[src/rtl/fir_seq_ctrl.sv]
// rtl/fir_seq_ctrl.sv - 8-tap FIR sequencer driving an external coefficient ROM
//
// Accepts one unsigned sample per transaction (in_valid/in_ready), shifts it
// into an 8-entry delay line, walks ROM taps 0..7 and multiply-accumulates
// coefficient * delayed sample, then holds the result on out_valid/out_data
// until out_ready.
//
// Ports:
//   clock, reset_n          rising-edge clock, asynchronous active-low reset
//   in_valid/in_ready       sample handshake, in_data is the sample
//   clear                   zero the delay line (only while idle)
//   rom_en/rom_addr         ROM read strobe and tap address
//   rom_out                 ROM coefficient, one cycle after rom_en
//   out_valid/out_ready     result handshake, out_data is the filter output
//   busy                    transaction in progress

module fir_seq_ctrl #(
  parameter int DATA_W  = 8,
  parameter int COEFF_W = 8,
  parameter int OUT_W   = 19
) (
  input  logic               clock,
  input  logic               reset_n,
  input  logic               in_valid,
  output logic               in_ready,
  input  logic [DATA_W-1:0]  in_data,
  input  logic               clear,
  output logic               rom_en,
  output logic [2:0]         rom_addr,
  input  logic [COEFF_W-1:0] rom_out,
  output logic               out_valid,
  input  logic               out_ready,
  output logic [OUT_W-1:0]   out_data,
  output logic               busy
);

  localparam int PROD_W = DATA_W + COEFF_W;
  localparam int LINE_W = 8 * DATA_W;

  typedef enum logic [1:0] {
    S_IDLE = 2'd0,
    S_RUN  = 2'd1,
    S_LAST = 2'd2,
    S_DONE = 2'd3
  } state_t;

  state_t             state_q, state_d;
  logic [2:0]         tap_cnt_q, tap_cnt_d;
  logic [OUT_W-1:0]   acc_q, acc_d;
  // Delay line packed as x[7]..x[0], x[0] (newest) in the low DATA_W bits.
  logic [LINE_W-1:0]  x_q, x_d;
  logic               mac_v_q, mac_v_d;
  logic [2:0]         mac_idx_q, mac_idx_d;

  logic [DATA_W-1:0]  x_sel;
  logic [PROD_W-1:0]  prod;
  logic               accept;

  always_ff @(posedge clock or negedge reset_n) begin
    if (!reset_n) begin
      state_q   <= S_IDLE;
      tap_cnt_q <= '0;
      acc_q     <= '0;
      x_q       <= '0;
      mac_v_q   <= 1'b0;
      mac_idx_q <= '0;
    end else begin
      state_q   <= state_d;
      tap_cnt_q <= tap_cnt_d;
      acc_q     <= acc_d;
      x_q       <= x_d;
      mac_v_q   <= mac_v_d;
      mac_idx_q <= mac_idx_d;
    end
  end

  always_comb begin
    state_d   = state_q;
    tap_cnt_d = tap_cnt_q;
    acc_d     = acc_q;
    x_d       = x_q;
    accept    = 1'b0;

    // The ROM output lags rom_addr by one cycle, so the MAC stage works on
    // the tap index registered alongside the read.
    mac_v_d   = (state_q == S_RUN);
    mac_idx_d = tap_cnt_q;
    x_sel     = x_q[mac_idx_q*DATA_W +: DATA_W];
    prod      = rom_out * x_sel;

    if (mac_v_q) begin
      acc_d = acc_q + {{(OUT_W-PROD_W){1'b0}}, prod};
    end

    unique case (state_q)
      S_IDLE: begin
        if (clear) begin
          x_d = '0;
        end
        if (in_valid) begin
          accept    = 1'b1;
          // Clear takes effect before the shift when both arrive together.
          x_d       = clear ? {{(LINE_W-DATA_W){1'b0}}, in_data}
                            : {x_q[LINE_W-DATA_W-1:0], in_data};
          acc_d     = '0;
          tap_cnt_d = '0;
          state_d   = S_RUN;
        end
      end
      S_RUN: begin
        tap_cnt_d = tap_cnt_q + 3'd1;
        if (tap_cnt_q == 3'd7) begin
          state_d = S_LAST;
        end
      end
      S_LAST: begin
        state_d = S_DONE;
      end
      S_DONE: begin
        if (out_ready) begin
          state_d = S_IDLE;
        end
      end
      default: begin
        state_d = S_IDLE;
      end
    endcase
  end

  always_comb begin
    in_ready  = (state_q == S_IDLE);
    rom_en    = (state_q == S_RUN);
    rom_addr  = (state_q == S_RUN) ? tap_cnt_q : 3'd0;
    out_valid = (state_q == S_DONE);
    out_data  = (state_q == S_DONE) ? acc_q : '0;
    busy      = (state_q != S_IDLE);
  end

endmodule

[config.mk]
export PLATFORM = ihp-sg13g2
export DESIGN_NAME = fir_seq_ctrl
export DESIGN_NICKNAME = d
export VERILOG_FILES = /design/src/rtl/fir_seq_ctrl.sv
export SDC_FILE = /design/constraint.sdc
export NUM_CORES = 1
export LEC_CHECK = 0
export BUFFER_PORTS_ARGS = -buffer_cell sg13g2_buf_2
export CELL_PAD_IN_SITES_DETAIL_PLACEMENT = 0
export CELL_PAD_IN_SITES_GLOBAL_PLACEMENT = 1
export CORE_MARGIN = 22
export CORE_UTILIZATION = 53
export DETAILED_ROUTE_END_ITERATION = 12
export PLACE_DENSITY_LB_ADDON = 0.1
export SLEW_MARGIN = 25
export SYNTH_ARGS = -nofsm -noshare
export SYNTH_HDL_FRONTEND = slang
export SYNTH_SLANG_ARGS = --single-unit
[constraint.sdc]
create_clock -name clock -period 6.04 [get_ports clock]
set_input_delay 1.208 -clock clock [delete_from_list [all_inputs] [get_ports clock]]
set_output_delay 1.208 -clock clock [all_outputs]
set_load 0.02 [all_outputs]
==> results of run 1 <==
==> report_power, final <==
part / total, mW / internal, mW / switching (mW)
Clock: 0.583 / 0.398 / 0.185
Combinational: 1.89 / 0.830 / 1.06
Sequential: 1.16 / 1.05 / 0.110
==> cell families (layout without fill, tap and decap cells) <==
logic type	after synthesis	in the layout	synth area share, %
AND/OR/NAND/NOR	414	414	24.3
XOR/XNOR	96	96	9.29
buffers and inverters	190	259	9.58
AO/OA/AOI/OAI	288	288	20.3
multiplexers	37	37	6.50
flip-flops	92	92	30.1
==> per-layer routing <==
metal / GRT usage, % / up-vias / routed length (µm)
Metal5: 0 / - / 56
Metal4: 0.0595 / 9 / 1030
Metal3: 14.0 / 178 / 12900
Metal2: 21.8 / 3480 / 15100
Metal1: - / 4086 / -
==> synth_stat cells, types with 14 or more instances <==
master | number | area, µm²
nand4_1 | 16 | 174
dfrbpq_1 | 92 | 4510
a22oi_1 | 92 | 998
nand2b_1 | 16 | 145
inv_1 | 98 | 533
and2_1 | 55 | 499
a221oi_1 | 27 | 392
nand3_1 | 32 | 290
buf_2 | 15 | 136
a21oi_1 | 69 | 626
xor2_1 | 29 | 421
nand2_1 | 128 | 929
o21ai_1 | 70 | 635
xnor2_1 | 67 | 973
buf_1 | 62 | 450
mux2_1 | 20 | 363
nor3_1 | 19 | 172
nor2_1 | 70 | 508
mux4_1 | 15 | 572
and3_1 | 14 | 178
or2_1 | 15 | 136
nor2b_1 | 14 | 127
a21o_1 | 27 | 343
==> cell usage in the layout, fill, tap and decap left out, types with 2 or more instances in the layout <==
master / n
a22oi_1: 92
nand4_1: 16
and4_1: 7
buf_2: 46
buf_1: 93
a21oi_1: 69
mux2_1: 20
nand3b_1: 2
or4_1: 3
or3_1: 9
nor4_2: 4
nand2_1: 128
nor2b_1: 14
xnor2_1: 67
nand3_1: 32
or2_1: 15
a21oi_2: 2
mux4_1: 15
nand2_2: 2
o21ai_1: 70
xor2_1: 29
dfrbpq_1: 92
and3_1: 14
nor3_1: 19
buf_16: 16
a221oi_1: 27
mux2_2: 2
nand2b_1: 16
and2_1: 55
nor4_1: 5
nor2_1: 70
inv_1: 102
a21o_1: 27
==> cell type report <==
cell class	count	share of cell area, %
sequential	92	28.2
multi-input combinational	835	56.7
clock inverter	4	0.136
clock buffer	17	4.69
timing repair buffer	139	6.84
inverter	99	3.39
==> sequential cells by signal (all words and copies together), names as in the netlist <==
signal	cells
mac_idx_q	3
x_q	64
mac_v_q	1
state_q	2
mac_idx_d	3
acc_q	19
==> path summary, 6_finish.rpt <==
kind	end	slack, ps	depth (start not counted)
worst max-delay path	acc_q[15]	1580	22
max in group asynchronous	acc_q[0]	3940	5
min in group asynchronous	mac_v_q	1120	1
worst min register to register	mac_idx_q[1]	250	0
worst max register to register	acc_q[15]	1610	21
worst min-delay path	mac_idx_q[1]	250	0
==> metrics by stage <==
step / total power, mW / area, µm² / worst slack [ps] / util, %
floorplan: 2.73 / 15000 / 2010 / -
global route: 3.90 / 16000 / 1200 / 57.1
finish: 3.63 / 16000 / 1580 / 57.1
detailed placement: 3.06 / 15200 / 1270 / 54.4
global placement: 3.04 / 15200 / 1320 / 54.4
CTS: 3.65 / 16000 / 1560 / 57.1
==> results_dict.tcl, run 1 <==
set metrics [dict create \
    status "finished, violations left" \
    violations "max-fanout violations" \
    cts_setup_buffers 0 \
    wl_per_cell_um 24.6 \
    period_minus_slack_ps 4460 \
    fin_worst_skew_ps 16.3 \
    min_from "mac_idx_d[1]" \
    finalMaxSlewViolations 0 \
    hp-class "reg -> reg" \
    peakVddDrop_mv 10.6 \
    regToRegStartpoint "mac_idx_q[0]" \
    grt_overflow 0 \
    timing_worst_slew_pin_value_ps 413 \
    crit_fanout 8 \
    chipHeight_um 212 \
    fmax_mhz 224 \
    multi_input_area_um2 9050 \
    tritoncts "done" \
    grt_pass1_wl_um 47300 \
    dieWidth_um 212 \
    clock-sinks 92 \
    grt.total_usage_pct 8.74 \
    grt_start_max_net_pins 17 \
    via_per_inst 6.54 \
    regArea_um2 4510 \
    path_cells "buf_2 > buf_1 > buf_1 > inv_1 > nor2_1 > a22oi_1 > a221oi_1 > xor2_1 > mux2_1 > a22oi_1 > o21ai_1 > and3_1 > o21ai_1 > a221oi_1 > o21ai_1 > nand4_1 > a22oi_1 > a21oi_2 > nor4_1 > nor4_2 > mux2_1 > mux2_1" \
    drv_fanout 1 \
    yosysSeqAreaShare_pct 30.1 \
    die_area_um2 45000 \
    diodes 0 \
    fillers 1605 \
    critPathArrivalTime_ps 4640 \
    placed_cells 1165 \
    whs_ps 252 \
    hold_viol 0 \
    synth_area_um2 15000 \
    insertion_delay_ps 300 \
    antenna_found_initial 0 \
    start_kind "primary input" \
    start_util_pct 53.7 \
    finalNonFillerCells 1186 \
    cp.buffers_inverters 4 \
    cts.clk_slew.worst_paths_ps 30 \
    critPathTopFamily "compound AO/OA/AOI/OAI gates" \
    cts_buffers 17 \
    io_buffer_count 46 \
    drive_above_1_share_pct 6.58 \
    postRouteAntennaNets 0 \
    via_count 7753 \
    drc 0 \
    dr.pass1.iters 5 \
    synth_seq_cells 92 \
    tns_ps 0 \
    synth_cells 1117 \
    finalCritPeriodShare_pct 73.8 \
    nets 1205 \
    slowest_stage "a22oi_1" \
    synthesis.nets 1138 \
    critical_path_class "in -> reg" \
    startpoint "rom_out[3]" \
    ios 47 \
    rsz0062_at_grt "false" \
    synth_cell_types 40 \
    cp.required_ps 6220 \
    placementRows 44 \
    nWellTaps 0 \
    cts_max_level 4 \
    cp-end-kind "flop" \
    yosys_warnings 1 \
    leakage_nw 819 \
    cts_root_buf "buf_8" \
    ctsHoldBuffers 0 \
    critPathMaxStageDelay_ps 280 \
    cts_buffer_depth 2 \
    maxCapViolCount 0 \
    p_per_area_nw_per_um2 228 \
    core_area_um2 27900 \
    post_cts_resized 0 \
    syn_avg_cell_area_um2 13.4 \
    slew_headroom_pct 83.5 \
    finalSetupViolations 0 \
    hpwl_um 23400 \
    drt_first_iter_violations 500 \
    gp_congestion 0.490 \
    area_delta_synth_final_pct 6.45 \
    grt_pass1_vias 7785 \
    wl_um 29100 \
    synth-main-ff-cell "dfrbpq_1" \
]
No activity file was read; power rests on OpenSTA's default activity.
==> run 2, diff against run 1 <==
- CORE_UTILIZATION: 53 -> 49
- clock period: 6.04 -> 4.7 ns (I/O delays scaled with it)
==> results_dict.tcl, run 2 (synthesis results as in run 1) <==
set metrics [dict create \
    grt_pass1_wl_um 48100 \
    grt_overflow 0 \
    timing_worst_slew_pin_value_ps 366 \
    start_kind "flop" \
    slew_headroom_pct 85.4 \
    peakVddDrop_mv 7.32 \
    dr.pass1.iters 4 \
    route.metal3.wl_um 13500 \
    placementRows 46 \
    dr_wl_metal4_um 709 \
    nets 1208 \
    final_common_cell "nand2_1" \
    wirelength_metal2_um 15800 \
    die_area_um2 47900 \
    cts.clk_slew.worst_paths_ps 30 \
    via_per_inst 6.43 \
    drv_fanout 1 \
    cts_max_level 4 \
    tns_ps 0 \
    top_regs "x_q: 64 flops, acc_q: 19 flops" \
    crit_fanout 8 \
    slowest_stage "dfrbpq_1" \
    wl_um 30000 \
    io_buffer_count 46 \
    largest_reg_flops 64 \
    clock-sinks 92 \
    period_minus_slack_ps 4280 \
    violations "max-fanout violations" \
    ios 47 \
    grt_start_max_net_pins 17 \
    dpl_cell_area_um2 15200 \
    hpwl_um 23900 \
    core_area_um2 30400 \
    finalNonFillerCells 1189 \
    finalCritPeriodShare_pct 91.0 \
    post_cts_resized 0 \
    drive_above_1_share_pct 6.81 \
    rsz0062_at_grt "false" \
    status "finished, violations left" \
    hp-class "reg -> reg" \
    grt.total_usage_pct 8.46 \
    hold_viol 0 \
    fin_worst_skew_ps 25.6 \
    start_util_pct 49.4 \
    layout_common_cells "nand2_1, inv_1, buf_1" \
    insertion_delay_ps 310 \
    finalMaxSlewViolations 0 \
    cp-end-kind "flop" \
    fin_area_um2 16000 \
    dieWidth_um 219 \
    critPathArrivalTime_ps 4470 \
    grt_pass1_vias 7860 \
    fmax_mhz 234 \
    wl_per_cell_um 25.2 \
    chipHeight_um 219 \
    area_delta_synth_final_pct 6.63 \
    path_cells "buf_2 > mux4_1 > mux2_1 > buf_1 > buf_1 > a21o_1 > a221oi_1 > o21ai_1 > a21oi_1 > a22oi_1 > o21ai_1 > and3_1 > nand2_1 > a221oi_1 > o21ai_1 > nand3_1 > a22oi_1 > nor2_2 > nor4_1 > nor4_2 > mux2_1 > mux2_1" \
    gp_congestion 0.495 \
    diodes 0 \
    nWellTaps 0 \
    cts_setup_buffers 0 \
    ctsHoldBuffers 0 \
    drt_first_iter_violations 321 \
    drc 0 \
    finalSetupViolations 0 \
    tritoncts "done" \
    postRouteAntennaNets 0 \
    p_per_area_nw_per_um2 293 \
    cts_root_buf "buf_8" \
    top_register "x_q" \
    placed_cells 1168 \
    cts_buffer_depth 2 \
    via_count 7644 \
    critPathMaxStageDelay_ps 360 \
    cp.required_ps 4890 \
    antenna_found_initial 0 \
    leakage_nw 960 \
    total_power_mw 4.69 \
    critical_path_class "reg -> reg" \
    cts_buffers 17 \
    maxCapViolCount 0 \
    final_util_pct 52.6 \
]
-- run 2: cell count changes in the layout (fill, tap and decap cells not counted) --
cell | before | now
buf_2 | 46 | 49
-- run 2: routing by layer --
layer,part of all wire [%],global-route usage [%],vias to the layer above
Metal5,0,0,-
Metal4,2.4,0.176,0
Metal3,45,13.8,125
Metal2,53,20.7,3441
Metal1,-,-,4078
-- run 2: power breakdown --
group	switching [mW]	total, mW	internal, mW
registers	0.144	1.50	1.35
clock network	0.249	0.763	0.512
logic	1.36	2.44	1.07
total	1.76	4.69	2.94
-- run 2: final timing paths --
kind / slack, ps / start / cells after the start / to
min reg2reg: 270 / mac_idx_d[1] / 0 / mac_idx_q[1]
max reg2reg: 420 / mac_idx_q[1] / 22 / acc_q[15]
max: 420 / mac_idx_q[1] / 22 / acc_q[15]
min: 270 / mac_idx_d[1] / 0 / mac_idx_q[1]
max in group asynchronous: 2830 / reset_n / 5 / x_q[24]
min in group asynchronous: 890 / reset_n / 1 / acc_q[16]
-- run 2: cell type report --
class                           count  area, µm²
Multi-Input combinational cell    835       9050
Clock buffer                       17        749
Sequential cell                    92       4510
Inverter                           99        541
Timing Repair Buffer              142       1120
Fill cell                        1846      14400
Clock inverter                      4       21.8
-- run 2: stage by stage --
| step | worst slack, ps | hold slack [ps] |
|---|---|---|
| 6_report | 424 | 268 |
| 5_1_grt | 58.2 | 262 |
| 4_1_cts | 423 | 268 |
| 3_5_place_dp | 319 | 253 |
| 3_3_place_gp | 383 | 247 |
| 2_1_floorplan | 941 | 221 |
-- run 2: worst max-delay path, delay by kind of cell (launching register included) --
family          cells  cell delay, ps
compound gates      9            1600
flops               1             360
mux                 4             810
simple gates        6             870
buf+inv             3             520
